`src/rtl/mdio_peripheral_mp_pkg.sv`:
```
// Shared constants and FSM state encoding for the Clause 22 MDIO management peripheral.
package mdio_peripheral_mp_pkg;

    localparam logic [1:0] OP_WRITE   = 2'b01;
    localparam logic [1:0] OP_READ    = 2'b10;
    localparam logic [1:0] ST_PATTERN = 2'b01;
    localparam logic [1:0] TA_WRITE   = 2'b10;

    localparam int FRAME_DATA_BITS = 16;

    typedef enum logic [3:0] {
        S_PRE   = 4'd0,
        S_ST    = 4'd1,
        S_OP    = 4'd2,
        S_PHYAD = 4'd3,
        S_REGAD = 4'd4,
        S_TA    = 4'd5,
        S_WDATA = 4'd6,
        S_RDATA = 4'd7,
        S_SKIP  = 4'd8
    } mdio_state_e;

endpackage

```
`src/rtl/mdio_peripheral_mp_shifter.sv`:
```
// 16-bit serial shifter (SIPO/PISO with parallel load) plus a 5-bit bit counter with terminal-count flag.
module mdio_peripheral_mp_shifter
    import mdio_peripheral_mp_pkg::*;
(
    input  logic                       clk,
    input  logic                       reset,
    input  logic                       load,
    input  logic [FRAME_DATA_BITS-1:0] load_val,
    input  logic                       shift,
    input  logic                       sin,
    input  logic                       cnt_clr,
    input  logic                       cnt_inc,
    input  logic [4:0]                 tc_val,
    output logic [FRAME_DATA_BITS-1:0] q,
    output logic                       tc
);

    logic [FRAME_DATA_BITS-1:0] q_r;
    logic [4:0]                 cnt_r;

    // Shift register and bit counter; load wins over shift.
    always_ff @(posedge clk) begin
        if (reset) begin
            q_r   <= {FRAME_DATA_BITS{1'b0}};
            cnt_r <= 5'd0;
        end else begin
            if (load) begin
                q_r <= load_val;
            end else if (shift) begin
                q_r <= {q_r[FRAME_DATA_BITS-2:0], sin};
            end else begin
                q_r <= q_r;
            end
            if (cnt_clr) begin
                cnt_r <= 5'd0;
            end else if (cnt_inc) begin
                cnt_r <= cnt_r + 5'd1;
            end else begin
                cnt_r <= cnt_r;
            end
        end
    end

    assign q  = q_r;
    assign tc = (cnt_r == tc_val);

endmodule

```
`src/rtl/mdio_peripheral_mp.sv`:
```
// Clause 22 MDIO PHY-side management slave clocked by MDC.
// Optional MDIO_PREAMBLE_SUPPRESS_EN: accept an ST with no preamble after a completed addressed frame.
module mdio_peripheral_mp
    import mdio_peripheral_mp_pkg::*;
#(
    parameter logic [4:0] PHY_BASE     = 5'h01,
    parameter int         NUM_PHY      = 1,
    parameter int         DATA_WIDTH   = 16,
    parameter int         PREAMBLE_LEN = 32
) (
    input  logic                  MDC,
    input  logic                  RESET,
    input  logic                  MDIO_OUT,
    input  logic                  MDIO_OE,
    input  logic [DATA_WIDTH-1:0] RD_DATA,
    output logic                  MDIO_IN,
    output logic                  MDIO_IN_OE,
    output logic [4:0]            ADDR,
    output logic [4:0]            PHY_SEL,
    output logic [DATA_WIDTH-1:0] WR_DATA,
    output logic                  WR_STB,
    output logic                  RD_STB,
    output logic                  MDIO_DONE,
    output logic                  FRAME_ERR
);

    localparam logic [5:0] PRE_LEN = 6'(PREAMBLE_LEN);
    localparam logic [5:0] NUM6    = 6'(NUM_PHY);

    mdio_state_e state_r, state_nxt;
    logic [5:0]  pre_cnt_r, pre_cnt_nxt;
    logic        is_read_r, is_read_nxt, match_r, match_nxt;
    logic        mdio_in_r, mdio_in_nxt, mdio_in_oe_r, mdio_in_oe_nxt;
    logic [4:0]  addr_r, addr_nxt, phy_sel_r, phy_sel_nxt;
    logic [DATA_WIDTH-1:0] wr_data_r, wr_data_nxt;
    logic        wr_stb_r, wr_stb_nxt, rd_stb_r, rd_stb_nxt;
    logic        done_r, done_nxt, err_r, err_nxt;

    logic        line_s, sup_s, match_s;
    logic [4:0]  phyad_s, phy_off_s;
    logic [FRAME_DATA_BITS-1:0] sh_q_s, rd16_s, wdat16_s;
    logic        sh_load_s, sh_shift_s, sh_sin_s, cnt_clr_s, cnt_inc_s, sh_tc_s;
    logic [4:0]  tc_val_s;

    // A released line reads as 1 through the pull-up.
    assign line_s    = MDIO_OE ? MDIO_OUT : 1'b1;
    assign phyad_s   = {sh_q_s[3:0], line_s};
    assign phy_off_s = phyad_s - PHY_BASE;
    assign match_s   = (phyad_s >= PHY_BASE) && ({1'b0, phy_off_s} < NUM6);
    assign rd16_s    = FRAME_DATA_BITS'(RD_DATA);
    assign wdat16_s  = {sh_q_s[FRAME_DATA_BITS-2:0], line_s};

    mdio_peripheral_mp_shifter u_shifter (
        .clk      (MDC),
        .reset    (RESET),
        .load     (sh_load_s),
        .load_val (rd16_s),
        .shift    (sh_shift_s),
        .sin      (sh_sin_s),
        .cnt_clr  (cnt_clr_s),
        .cnt_inc  (cnt_inc_s),
        .tc_val   (tc_val_s),
        .q        (sh_q_s),
        .tc       (sh_tc_s)
    );

`ifdef MDIO_PREAMBLE_SUPPRESS_EN
    logic sup_r, sup_nxt;

    // Suppression arms on a completed frame and disarms on any frame error.
    always_comb begin
        sup_nxt = sup_r;
        if (err_nxt) begin
            sup_nxt = 1'b0;
        end else if (done_nxt) begin
            sup_nxt = 1'b1;
        end else begin
            sup_nxt = sup_r;
        end
    end

    // Preamble-suppression flag register.
    always_ff @(posedge MDC) begin
        if (RESET) begin
            sup_r <= 1'b0;
        end else begin
            sup_r <= sup_nxt;
        end
    end

    assign sup_s = sup_r;
`else
    assign sup_s = 1'b0;
`endif

    // FSM state register.
    always_ff @(posedge MDC) begin
        if (RESET) begin
            state_r <= S_PRE;
        end else begin
            state_r <= state_nxt;
        end
    end

    // Frame parser: next state, shifter control and next values of all output registers.
    always_comb begin
        state_nxt      = state_r;
        pre_cnt_nxt    = pre_cnt_r;
        is_read_nxt    = is_read_r;
        match_nxt      = match_r;
        mdio_in_nxt    = mdio_in_r;
        mdio_in_oe_nxt = mdio_in_oe_r;
        addr_nxt       = addr_r;
        phy_sel_nxt    = phy_sel_r;
        wr_data_nxt    = wr_data_r;
        wr_stb_nxt     = 1'b0;
        rd_stb_nxt     = 1'b0;
        done_nxt       = 1'b0;
        err_nxt        = 1'b0;
        sh_load_s      = 1'b0;
        sh_shift_s     = 1'b0;
        sh_sin_s       = line_s;
        cnt_clr_s      = 1'b0;
        cnt_inc_s      = 1'b0;
        tc_val_s       = 5'd0;
        case (state_r)
            S_PRE: begin
                cnt_clr_s = 1'b1;
                if (line_s) begin
                    pre_cnt_nxt = (pre_cnt_r == PRE_LEN) ? pre_cnt_r : pre_cnt_r + 6'd1;
                end else if ((pre_cnt_r == PRE_LEN) || sup_s) begin
                    pre_cnt_nxt = 6'd0;
                    state_nxt   = S_ST;
                end else begin
                    pre_cnt_nxt = 6'd0;
                end
            end
            S_ST: begin
                cnt_clr_s = 1'b1;
                if ({1'b0, line_s} == ST_PATTERN) begin
                    state_nxt = S_OP;
                end else begin
                    state_nxt = S_PRE;
                end
            end
            S_OP: begin
                tc_val_s   = 5'd1;
                sh_shift_s = 1'b1;
                if (!sh_tc_s) begin
                    cnt_inc_s = 1'b1;
                end else if ({sh_q_s[0], line_s} == OP_WRITE || {sh_q_s[0], line_s} == OP_READ) begin
                    cnt_clr_s   = 1'b1;
                    is_read_nxt = ({sh_q_s[0], line_s} == OP_READ);
                    state_nxt   = S_PHYAD;
                end else begin
                    cnt_clr_s = 1'b1;
                    err_nxt   = 1'b1;
                    state_nxt = S_PRE;
                end
            end
            S_PHYAD: begin
                tc_val_s   = 5'd4;
                sh_shift_s = 1'b1;
                if (sh_tc_s) begin
                    cnt_clr_s   = 1'b1;
                    match_nxt   = match_s;
                    phy_sel_nxt = match_s ? phy_off_s : phy_sel_r;
                    state_nxt   = S_REGAD;
                end else begin
                    cnt_inc_s = 1'b1;
                end
            end
            S_REGAD: begin
                tc_val_s   = 5'd4;
                sh_shift_s = 1'b1;
                if (!sh_tc_s) begin
                    cnt_inc_s = 1'b1;
                end else if (match_r) begin
                    cnt_clr_s  = 1'b1;
                    addr_nxt   = {sh_q_s[3:0], line_s};
                    rd_stb_nxt = is_read_r;
                    state_nxt  = S_TA;
                end else begin
                    cnt_clr_s = 1'b1;
                    state_nxt = S_SKIP;
                end
            end
            S_TA: begin
                tc_val_s = 5'd1;
                if (is_read_r) begin
                    if (sh_tc_s) begin
                        cnt_clr_s   = 1'b1;
                        sh_shift_s  = 1'b1;
                        sh_sin_s    = 1'b0;
                        mdio_in_nxt = sh_q_s[FRAME_DATA_BITS-1];
                        state_nxt   = S_RDATA;
                    end else begin
                        cnt_inc_s      = 1'b1;
                        sh_load_s      = 1'b1;
                        mdio_in_oe_nxt = 1'b1;
                        mdio_in_nxt    = 1'b0;
                    end
                end else begin
                    sh_shift_s = 1'b1;
                    if (!sh_tc_s) begin
                        cnt_inc_s = 1'b1;
                    end else if ({sh_q_s[0], line_s} == TA_WRITE) begin
                        cnt_clr_s = 1'b1;
                        state_nxt = S_WDATA;
                    end else begin
                        cnt_clr_s = 1'b1;
                        err_nxt   = 1'b1;
                        state_nxt = S_PRE;
                    end
                end
            end
            S_WDATA: begin
                tc_val_s   = 5'(FRAME_DATA_BITS - 1);
                sh_shift_s = 1'b1;
                if (sh_tc_s) begin
                    cnt_clr_s   = 1'b1;
                    wr_data_nxt = DATA_WIDTH'(wdat16_s);
                    wr_stb_nxt  = 1'b1;
                    done_nxt    = 1'b1;
                    state_nxt   = S_PRE;
                end else begin
                    cnt_inc_s = 1'b1;
                end
            end
            S_RDATA: begin
                tc_val_s = 5'(FRAME_DATA_BITS - 1);
                if (sh_tc_s) begin
                    cnt_clr_s      = 1'b1;
                    mdio_in_oe_nxt = 1'b0;
                    mdio_in_nxt    = 1'b1;
                    done_nxt       = 1'b1;
                    state_nxt      = S_PRE;
                end else begin
                    cnt_inc_s   = 1'b1;
                    sh_shift_s  = 1'b1;
                    sh_sin_s    = 1'b0;
                    mdio_in_nxt = sh_q_s[FRAME_DATA_BITS-1];
                end
            end
            S_SKIP: begin
                // TA plus data bits of a frame for another PHY.
                tc_val_s = 5'(FRAME_DATA_BITS + 1);
                if (sh_tc_s) begin
                    cnt_clr_s = 1'b1;
                    state_nxt = S_PRE;
                end else begin
                    cnt_inc_s = 1'b1;
                end
            end
            default: begin
                cnt_clr_s   = 1'b1;
                pre_cnt_nxt = 6'd0;
                state_nxt   = S_PRE;
            end
        endcase
    end

    // Datapath and output registers.
    always_ff @(posedge MDC) begin
        if (RESET) begin
            pre_cnt_r    <= 6'd0;
            is_read_r    <= 1'b0;
            match_r      <= 1'b0;
            mdio_in_r    <= 1'b1;
            mdio_in_oe_r <= 1'b0;
            addr_r       <= 5'd0;
            phy_sel_r    <= 5'd0;
            wr_data_r    <= {DATA_WIDTH{1'b0}};
            wr_stb_r     <= 1'b0;
            rd_stb_r     <= 1'b0;
            done_r       <= 1'b0;
            err_r        <= 1'b0;
        end else begin
            pre_cnt_r    <= pre_cnt_nxt;
            is_read_r    <= is_read_nxt;
            match_r      <= match_nxt;
            mdio_in_r    <= mdio_in_nxt;
            mdio_in_oe_r <= mdio_in_oe_nxt;
            addr_r       <= addr_nxt;
            phy_sel_r    <= phy_sel_nxt;
            wr_data_r    <= wr_data_nxt;
            wr_stb_r     <= wr_stb_nxt;
            rd_stb_r     <= rd_stb_nxt;
            done_r       <= done_nxt;
            err_r        <= err_nxt;
        end
    end

    assign MDIO_IN    = mdio_in_r;
    assign MDIO_IN_OE = mdio_in_oe_r;
    assign ADDR       = addr_r;
    assign PHY_SEL    = phy_sel_r;
    assign WR_DATA    = wr_data_r;
    assign WR_STB     = wr_stb_r;
    assign RD_STB     = rd_stb_r;
    assign MDIO_DONE  = done_r;
    assign FRAME_ERR  = err_r;

endmodule

```
`config.mk`:
```
export PLATFORM = asap7
export DESIGN_NAME = mdio_peripheral_mp
export DESIGN_NICKNAME = d
export VERILOG_FILES = /design/src/rtl/mdio_peripheral_mp_pkg.sv /design/src/rtl/mdio_peripheral_mp_shifter.sv /design/src/rtl/mdio_peripheral_mp.sv
export SDC_FILE = /design/constraint.sdc
export NUM_CORES = 1
export LEC_CHECK = 0
export BUFFER_PORTS_ARGS = -buffer_cell BUFx2_ASAP7_75t_R
export CORE_MARGIN = 2
export CORE_UTILIZATION = 25
export CORNER = TC
export CTS_BUF_LIST = BUFx8_ASAP7_75t_R
export DETAILED_ROUTE_END_ITERATION = 7
export GPL_TIMING_DRIVEN = 0
export PLACE_DENSITY_LB_ADDON = 0.25
export SLEW_MARGIN = 0
export SYNTH_ARGS = -nofsm -noshare
export SYNTH_HDL_FRONTEND = slang
export SYNTH_SLANG_ARGS = --single-unit
```
`constraint.sdc`:
```
# times in ps, capacitances in fF
create_clock -name MDC -period 420 [get_ports MDC]
set_clock_uncertainty 5 [all_clocks]
set_input_delay 0 -clock MDC [delete_from_list [all_inputs] [get_ports MDC]]
set_output_delay 0 -clock MDC [all_outputs]
set_load 10 [all_outputs]
```
# Word-level counts from Yosys, hierarchy flattened
# Cells that the tools add are included.
# word_totals
register_bits,65
in_bits,20
out_inout_bits,32
word_cells,121
# classes
magnitude_cmp,2
reduce_logical,25
n_eq_ne,23
n_mux,47
bitwise_logic,6
addsub,3
# ops
cell,n
$mux 4,10
$mux 16,2
$pmux 4 s7,1
$mux 1,22
$pmux 5 s4,1
$ne 2x2->1 const B,9
$eq 4x3->1 const B,4
$mux 6,2
$pmux 6 s2,1
$reduce_or 2->1,6
$reduce_and 3->1,3
$eq 4x2->1 const B,2
$pmux 1 s2,4
$reduce_and 2->1,4
$reduce_or 4->1,2
$reduce_or 8->1,1
$reduce_and 7->1,1
$reduce_or 7->1,1
$add 6x1->6 const B,1
$eq 6x6->1 const B,1
$not 1->1,6
$add 5x1->5 const B,1
$eq 5x5->1,1
$ge 5x1->1 const B,1
17 further kinds,19

# Longest topological paths before layout
# Gate-level depths: netlist (run 1).
# logic_depth
ltp_word,9
ltp_mapped,10
ltp_nobuf,7

# Cells and area by module
# A second synthesis (run 1) with hierarchy kept.
# unflattened
hier_cells,399
hier_area_um2,49.791
# modules_own_cells
module,instances,seq_area_each_um2,area_per_inst_um2,cells_each
mdio_peripheral_mp,1,12.830,32.747,268
mdio_peripheral_mp_shifter,1,6.124,17.044,131

# Worst setup path before layout (run 1)
# OpenSTA, ideal clock, no wires.
# synth_path
kind,reg-to-reg
start,reg state_r[0]
end,reg state_r[0]
path_stages_with_launch,9
setup_ps,21.2
required_time_ps,393.8
arrival_time_ps,339.7
path_slack_ps,54.1
cell_sequence,DFFHQNx1 > AND3x2 > AND2x2 > XNOR2x2 > OR5x2 > BUFx6f > OA21x2 > OR4x1 > OAI21x1
# synth_via
elab_chain_cells,6
word_cells_on_any_way,24
# synth_rtl
element,line_no,rtl
from (decl),mdio_peripheral_mp.sv:30,"mdio_state_e state_r, state_nxt;"
from (signal assigned),mdio_peripheral_mp.sv:101,state_r <= state_nxt;
$eq 4x3->1 / $eq 4x2->1 (equally long branches),mdio_peripheral_mp.sv:126,case (state_r)
$reduce_or 2->1 (no source line),-,
$pmux 5 s4,mdio_peripheral_mp.sv:126,
$eq 5x5->1,mdio_peripheral_mp_shifter.sv:45,assign tc = (cnt_r == tc_val);
$ne 2x2->1 (no source line) / $ne 2x1->1 (equally long branches),-,
$reduce_and 7->1 (no source line),-,
# Parallel ways exist; a longest one is shown, timed or not.
# A chain may end at the register's enable or synchronous reset.

# Worst setup path in the final report (run 1)
# layout_path
start,reg state_r[0]
end,reg u_shifter.q_r[0] (netlist: u_shifter.q[0])
# layout_via
elab_chain_cells,9
word_cells_on_any_way,26
# layout_rtl
element,line_no,rtl
$eq 4x3->1 / $eq 4x2->1 (equally long branches),mdio_peripheral_mp.sv:126,
$reduce_or 2->1 (no source line),-,
$pmux 5 s4,mdio_peripheral_mp.sv:126,
$eq 5x5->1,mdio_peripheral_mp_shifter.sv:45,
$mux 1,mdio_peripheral_mp.sv:191,if (sh_tc_s) begin
$mux 1,mdio_peripheral_mp.sv:190,if (is_read_r) begin
$pmux 1 s2,mdio_peripheral_mp.sv:126,
$mux 16,mdio_peripheral_mp_shifter.sv:29,end else if (shift) begin
$mux 16,mdio_peripheral_mp_shifter.sv:27,if (load) begin
to (signal assigned),mdio_peripheral_mp_shifter.sv:28,q_r <= load_val;
to (signal assigned),mdio_peripheral_mp_shifter.sv:30,"q_r <= {q_r[FRAME_DATA_BITS-2:0], sin};"
to (signal assigned),mdio_peripheral_mp_shifter.sv:32,q_r <= q_r;
to (decl),mdio_peripheral_mp_shifter.sv:18,logic [FRAME_DATA_BITS-1:0] q_r;
# Parallel ways exist; a longest one is shown, timed or not. The select of a mux whose other input is x is not followed.

==> metrics.yaml, run 1 <==
outcome:
  status: "finished clean"
clock_network:
  ctsHoldBuffers: 20
  cts_setup_buffers: 0
  cts_max_path_buffers: 2
  cts_root_buf: "BUFx8"
  cts_sinks: 65
  cts_tree: "built"
  path_clk_slew_ps: 18
  insertion_delay_ps: 54
  post_cts_resize_count: 0
  cts_max_level: 3
  cts_inserted_buffers: 9
placement:
  gp_congestion: 0.531
  port-buffer-count: 51
  place.detailed.hpwl_um: 916
detailed_routing:
  ant_nets: 0
  viasPerCell: 6.55
  drt-pass1-iter-count: 4
  drt_iter0_markers: 73
  wl_per_cell_um: 2.03
  drcViolationCount: 0
  dr_total_vias: 3883
  drt_wl_total_mm: 1.21
grt:
  grt_use_m2_pct: 10.0
  grt_pass1_wl_mm: 1.86
  grtUsagem4_pct: 1.09
  grt-ovfl-total: 0
  grt_use_total_pct: 4.39
  grt_busiest_layer: "M2"
  grt_max_degree: 13
  grt_pass1_vias: 3626
  use_m3_pct: 8.76
layout:
  nets: 504
  layout-drive-gt1-share_pct: 36.8
  n_antenna_cell: 0
  area_growth_pct: 20.5
  layout.area.seq_um2: 19.0
  fin_util_pct: 30.7
  multi_input_area_um2: 26.6
  fillers: 943
synthesis:
  yosysTopAreaCell: "DFFHQNx1"
  syn_inst: 402
  synth_top_flop_cell: "DFFHQNx1"
  synth_most_common_cell: "DFFHQNx1"
  synthTopCellsByCount: "DFFHQNx1 (65), INVx1 (55), NAND2x1 (34)"
  ys_seq_area_share_pct: 37.5
  synth_area_per_cell_um2: 0.126
  synthTopCellsByArea: "DFFHQNx1 (37%), NAND2x1 (5.9%), AO21x1 (5.2%), OA211x2 (5.1%), INVx1 (4.8%)"
  yosysUniqueCellTypes: 42
  ys_async_sr_fraction_pct: 0
  yosys_warnings: 1
  syn_nets: 422
  synth_top_area_share_pct: 37.5
  ys_ff_latch: 65
  synth_area_um2: 50.6
power:
  ir_drop_mv: 2.77
  clock_power_share_pct: 27.0
  power_mw: 0.584
  seqPwrFrac_pct: 41.0
  p_leak_nw: 59.2
  switching_share_pct: 34.0
  comb_power_share_pct: 31.9
  p_sw_mw: 0.199
  p_int_mw: 0.385
  power_density_nw_per_um2: 9580
critical_path:
  worstSetupEndpointType: "register"
  worstPathMaxFanout: 10
  r2r_start: "state_r[0]"
  crit_path_top_delay_cell: "DFFHQNx1"
  startpoint_type: "register"
  cp.required_ps: 464
  path_class: "reg2reg"
  reg2reg_slack_ps: 32
  critPathArrivalTime_ps: 432
  rr_worst_depth: 8
  worstPathCellList: "AND3x2 -> AND2x2 -> XNOR2x2 -> OR5x2 -> OAI21x1 -> BUFx4f -> AOI221x1 -> BUFx2"
  cpPeakStageDelay_ps: 72
  r2r-end: "u_shifter.q[0]"
hold_path:
  hold_start: "RD_DATA[7]"
  worstHoldPathCells: 5
  hp-class: "in2reg"
  hold_end: "u_shifter.q[7]"
sta:
  tightestPinTransition_ps: 83.3
  tns_ps: 0
  setup_viol: 0
  fin_crit_ps: 388
  max-slew-margin-rel_pct: 74.0
  fmax_ghz: 2.58
  final_hold_viol_count: 0
  slew_viol_final: 0
  rsz0062_at_grt: "false"
  finalCritPeriodShare_pct: 92.4
die:
  core-area_um2: 199
  rows: 52
  io_pins: 52
  fp.dieH_um: 18.2
  dieArea_um2: 332
  initial_utilization_pct: 25.5
  die_width_um: 18.2
job:
  cap_violations: 0
flip-flops by register name, summed over array words and instances (netlist names):
signal and count:
u_shifter.q 16, state_r 4, pre_cnt_r 6, ADDR 5, is_read_r 1, MDIO_IN_OE 1
MDIO_DONE 1, RD_STB 1, match_r 1, MDIO_IN 1, u_shifter.cnt_r 5, WR_STB 1
WR_DATA 16, PHY_SEL 5, FRAME_ERR 1
layer usage:
layer	wire length (um)	vias to the layer above	share of wire (%)
M5	50	0	4.1
M3	572	185	47
M4	79	39	6.6
M1	-	1561	-
M2	503	2098	42
M7	0	-	0
M6	0	0	0
how the worst max path moves through the flow:
stage	from	to
after floorplan	state_r[0]	state_r[0]
after detailed placement	state_r[0]	match_r
final	state_r[0]	u_shifter.q[0]
after global routing	state_r[0]	u_shifter.q[0]
after CTS	state_r[0]	u_shifter.q[0]
after global placement	state_r[0]	state_r[0]
layout make-up:
cell class	count	area share (%)
Clock inverter	7	0.933
Tap cell	104	4.98
Clock buffer	9	2.58
Timing Repair Buffer	71	8.49
Buffer	26	3.95
Sequential cell	65	31.1
Multi-Input combinational cell	253	43.7
Inverter	58	4.31
logic make-up after synthesis:
kind of cell,count (synthesis),synth area share [%]
compound gates,114,26.0
xor+xnor,6,1.93
fa+ha+maj,1,0.259
buf+inv,84,9.94
flops,65,37.5
simple gates,132,24.4
worst max-delay path, delay by kind of cell (launching register included):
| family | cells | cell delay (ps) |
|---|---|---|
| AOI/OAI and AO/OA | 2 | 64 |
| xor gates and xnor gates | 1 | 41 |
| buffers and inverters | 2 | 62 |
| DFF | 1 | 72 |
| and+or+nand+nor | 3 | 135 |
power by group through the flow:
stage / registers [mW] / logic (mW) / clock network (mW)
floorplan: 0.241 / 0.161 / 0
global placement: 0.246 / 0.180 / 0
detailed placement: 0.246 / 0.181 / 0
CTS: 0.240 / 0.186 / 0.161
global route: 0.241 / 0.194 / 0.166
finish: 0.240 / 0.186 / 0.158
through the flow:
| step | area (um2) | std cells | hold WS (ps) | setup slack (ps) |
|---|---|---|---|---|
| after detailed placement | 57.3 | 557 | 43.4 | 35.3 |
| after global routing | 60.9 | 593 | 5.98 | 19.1 |
| after floorplan | 50.6 | 402 | 16.6 | 54.1 |
| after global placement | 57.3 | 557 | 43.4 | 36.6 |
| after CTS | 60.9 | 593 | 4.45 | 33.9 |
| final | 60.9 | 593 | 5.51 | 32.0 |
cell usage in the layout (no fill, tap or decap), drive strengths merged:
master and count:
XOR2 3, AO21 33, NAND2 34, INV 65, AND3 26, OR5 2, BUF 106, AND5 3
AO32 1, OA211 22, AO22 7, DFFHQN 65, OA21 7, NAND3 1, NOR2 15, OR4 5
AOI221 2, MAJ 1, AO221 15, OR3 11, OA31 1, AOI21 19, OR2 6, OAI21 6
AND2 14, AOI211 1, NOR3 2, AND4 13, XNOR2 3
Power figures use the tool's default switching activity.
==> inputs of run 2 (changes only) <==
--- a/config.mk
+++ b/config.mk
@@ -5,6 +5,7 @@
 export SDC_FILE = /design/constraint.sdc
 export NUM_CORES = 1
 export LEC_CHECK = 0
+export ABC_AREA = 1
 export BUFFER_PORTS_ARGS = -buffer_cell BUFx2_ASAP7_75t_R
 export CORE_MARGIN = 2
 export CORE_UTILIZATION = 25
==> metrics.yaml, run 2 <==
synthesis:
  synth_top_flop_cell: "DFFHQNx1"
  ys_seq_area_share_pct: 33.1
  yosysTopAreaCell: "DFFHQNx1"
  synth_area_per_cell_um2: 0.124
  synth_most_common_cell: "INVx1"
  synth_area_um2: 57.2
  yosys_warnings: 1
  ys_async_sr_fraction_pct: 0
  synthTopCellsByCount: "INVx1 (77), NAND2x1 (66), DFFHQNx1 (65)"
  synth_top_area_share_pct: 33.1
  syn_inst: 460
  ys_ff_latch: 65
  syn_nets: 480
  synthTopCellsByArea: "DFFHQNx1 (33%), NAND2x1 (10%), NOR2x1 (7.0%), NAND3x1 (7.0%), AOI21x1 (6.7%)"
  yosysUniqueCellTypes: 30
critical_path:
  critPathArrivalTime_ps: 441
  r2r_start: "state_r[0]"
  crit_path_top_delay_cell: "DFFHQNx2"
  worstPathCellList: "INVx2 -> NAND2x2 -> NOR2x2 -> NOR2x1 -> AO21x1 -> OAI21x1 -> OAI21x1 -> BUFx3 -> NAND2x1 -> NAND2x1 -> NAND2x2 -> AOI21x1"
  cpPeakStageDelay_ps: 77
  reg2reg_slack_ps: 14
  r2r-end: "u_shifter.q[12]"
  rr_worst_depth: 12
  startpoint_type: "register"
  worstSetupEndpointType: "register"
  critPathTopFamily: "simple AND/OR/NAND/NOR gates"
  path_class: "reg2reg"
  cp.required_ps: 455
  worstPathMaxFanout: 10
  cp_num_buf_inv: 2
sta:
  final_hold_viol_count: 0
  tightestPinTransition_ps: 82.2
  setup_viol: 0
  slew_viol_final: 0
  hold_slack_ps: 2.99
  max-slew-margin-rel_pct: 74.3
  finalCritPeriodShare_pct: 96.6
  fmax_ghz: 2.46
  worst_slack_ps: 14.3
  fin_crit_ps: 406
  tns_ps: 0
  rsz0062_at_grt: "true"
clock_network:
  cts_root_buf: "BUFx8"
  cts_max_level: 3
  cts_sinks: 65
  cts_max_path_buffers: 2
  path_clk_slew_ps: 16
  cts_tree: "built"
  insertion_delay_ps: 54
  cts_inserted_buffers: 9
layout:
  fillers: 1051
  layout_commonest_cell: "BUFx2"
  area_growth_pct: 19.6
  n_antenna_cell: 0
  layout-drive-gt1-share_pct: 29.4
  final_cell_mix: "BUFx2 (78), INVx1 (77), DFFHQNx1 (64)"
  instances_no_fill: 661
  nets: 566
  fin_util_pct: 30.6
power:
  power_density_nw_per_um2: 5240
  seqPwrFrac_pct: 51.5
  clock_power_share_pct: 44.0
  p_leak_nw: 67.6
  p_int_mw: 0.272
  comb_power_share_pct: 4.4
  switching_share_pct: 24.2
  p_sw_mw: 0.0867
  ir_drop_mv: 1.33
die:
  core-area_um2: 224
  initial_utilization_pct: 25.6
  dieArea_um2: 366
  die_width_um: 19.1
  fp.dieH_um: 19.1
  rows: 55
  io_pins: 52
detailed_routing:
  ant_nets: 0
  viasPerCell: 5.85
  dr_total_vias: 3864
  drcViolationCount: 0
  m4WireLength_um: 83
  drt-pass1-iter-count: 2
  m3WireLength_um: 572
  wl_m2_um: 513
  wl_per_cell_um: 1.82
  drt_wl_total_mm: 1.20
  drt_iter0_markers: 30
grt:
  grt_pass1_wl_mm: 1.91
  grt_pass1_vias: 3747
  grt_use_total_pct: 4.09
  grt-ovfl-total: 0
  grt_max_degree: 13
hold_path:
  hold_start: "RD_DATA[5]"
  worstHoldPathCells: 6
  hp-class: "in2reg"
  hold_end: "u_shifter.q[5]"
placement:
  dp.cells: 621
  gp_congestion: 0.551
  place.detailed.hpwl_um: 935
  pre_cts_slack_ps: -38.0
  port-buffer-count: 51
outcome:
  status: "finished clean"
job:
  cap_violations: 0
==> run 2: cell types whose count changed after synthesis, moves of 16 or more <==
cell | before | now
AO21x1 | 30 | 14
OA211x2 | 22 | 1
NAND3x1 | 1 | 25
NOR2x1 | 13 | 46
NAND2x2 | 0 | 16
INVx1 | 55 | 77
NAND2x1 | 34 | 66
==> run 2: kinds of logic after synthesis <==
kind of cell / after synthesis / share of synthesized area [%]
AO/OA/AOI/OAI: 90 / 19.1
XOR/XNOR: 5 / 1.40
adder cells (fa/ha/maj): 1 / 0.229
buffers and inverters: 100 / 9.76
flip-flops: 65 / 33.1
AND/OR/NAND/NOR: 199 / 36.4
==> run 2: how the worst max path moves through the flow <==
stage,startpoint,end,slack (ps),depth (start not counted)
final,state_r[0],u_shifter.q[12],14,12
after global routing,state_r[0],u_shifter.q[11],-0.009,12
after CTS,state_r[0],WR_DATA[0],2,9
after detailed placement,state_r[0],u_shifter.q[10],-38,12
after global placement,state_r[0],u_shifter.q[11],-37,12
after floorplan,state_r[0],u_shifter.q[10],9,12
==> run 2: layout make-up <==
class,instances,area [um2],area share [%]
Multi-Input combinational cell,295,32.9,48.0
Sequential cell,65,19.0,27.7
Timing Repair Buffer,75,5.60,8.18
Inverter,82,3.75,5.47
Tap cell,110,3.21,4.69
Buffer,18,1.92,2.81
Clock buffer,9,1.57,2.30
Clock inverter,7,0.569,0.831
==> run 2: what timing repair did <==
item,in CTS,in global routing
setup endpoints to repair,32,27
hold buffers,19,0
resized for setup,4,6
endpoints found under the hold margin,23,0
setup buffers,1,4
pin swaps,1,1
==> run 2: power by group through the flow <==
stage          registers (mW)  logic, mW  clock network [mW]
3_5_place_dp            0.191     0.0134                   0
2_1_floorplan           0.191    0.00821                   0
6_report                0.185     0.0159               0.158
3_3_place_gp            0.191     0.0133                   0
5_1_grt                 0.184     0.0169               0.168
4_1_cts                 0.185     0.0162               0.161
==> run 2: worst reg2reg max path: cells and delay by family, from the launching register on <==
kind	cells	stage delay [ps]
AND/OR/NAND/NOR	6	121
buffers and inverters	2	74
AO/OA/AOI/OAI	4	115
flip-flops	1	77
==> run 2: metal layers <==
metal	part of all wire [%]	track usage, %
M4	6.9	1.82
M2	43	9.07
M3	48	7.93
M5	2.4	1.13
M7	0	0
M6	0	0
==> run 2: through the flow <==
stage          total power, mW  instance area, um2
2_1_floorplan            0.199                57.2
3_3_place_gp             0.204                64.2
3_5_place_dp             0.204                64.2
4_1_cts                  0.362                67.9
5_1_grt                  0.369                68.5
6_report                 0.359                68.5
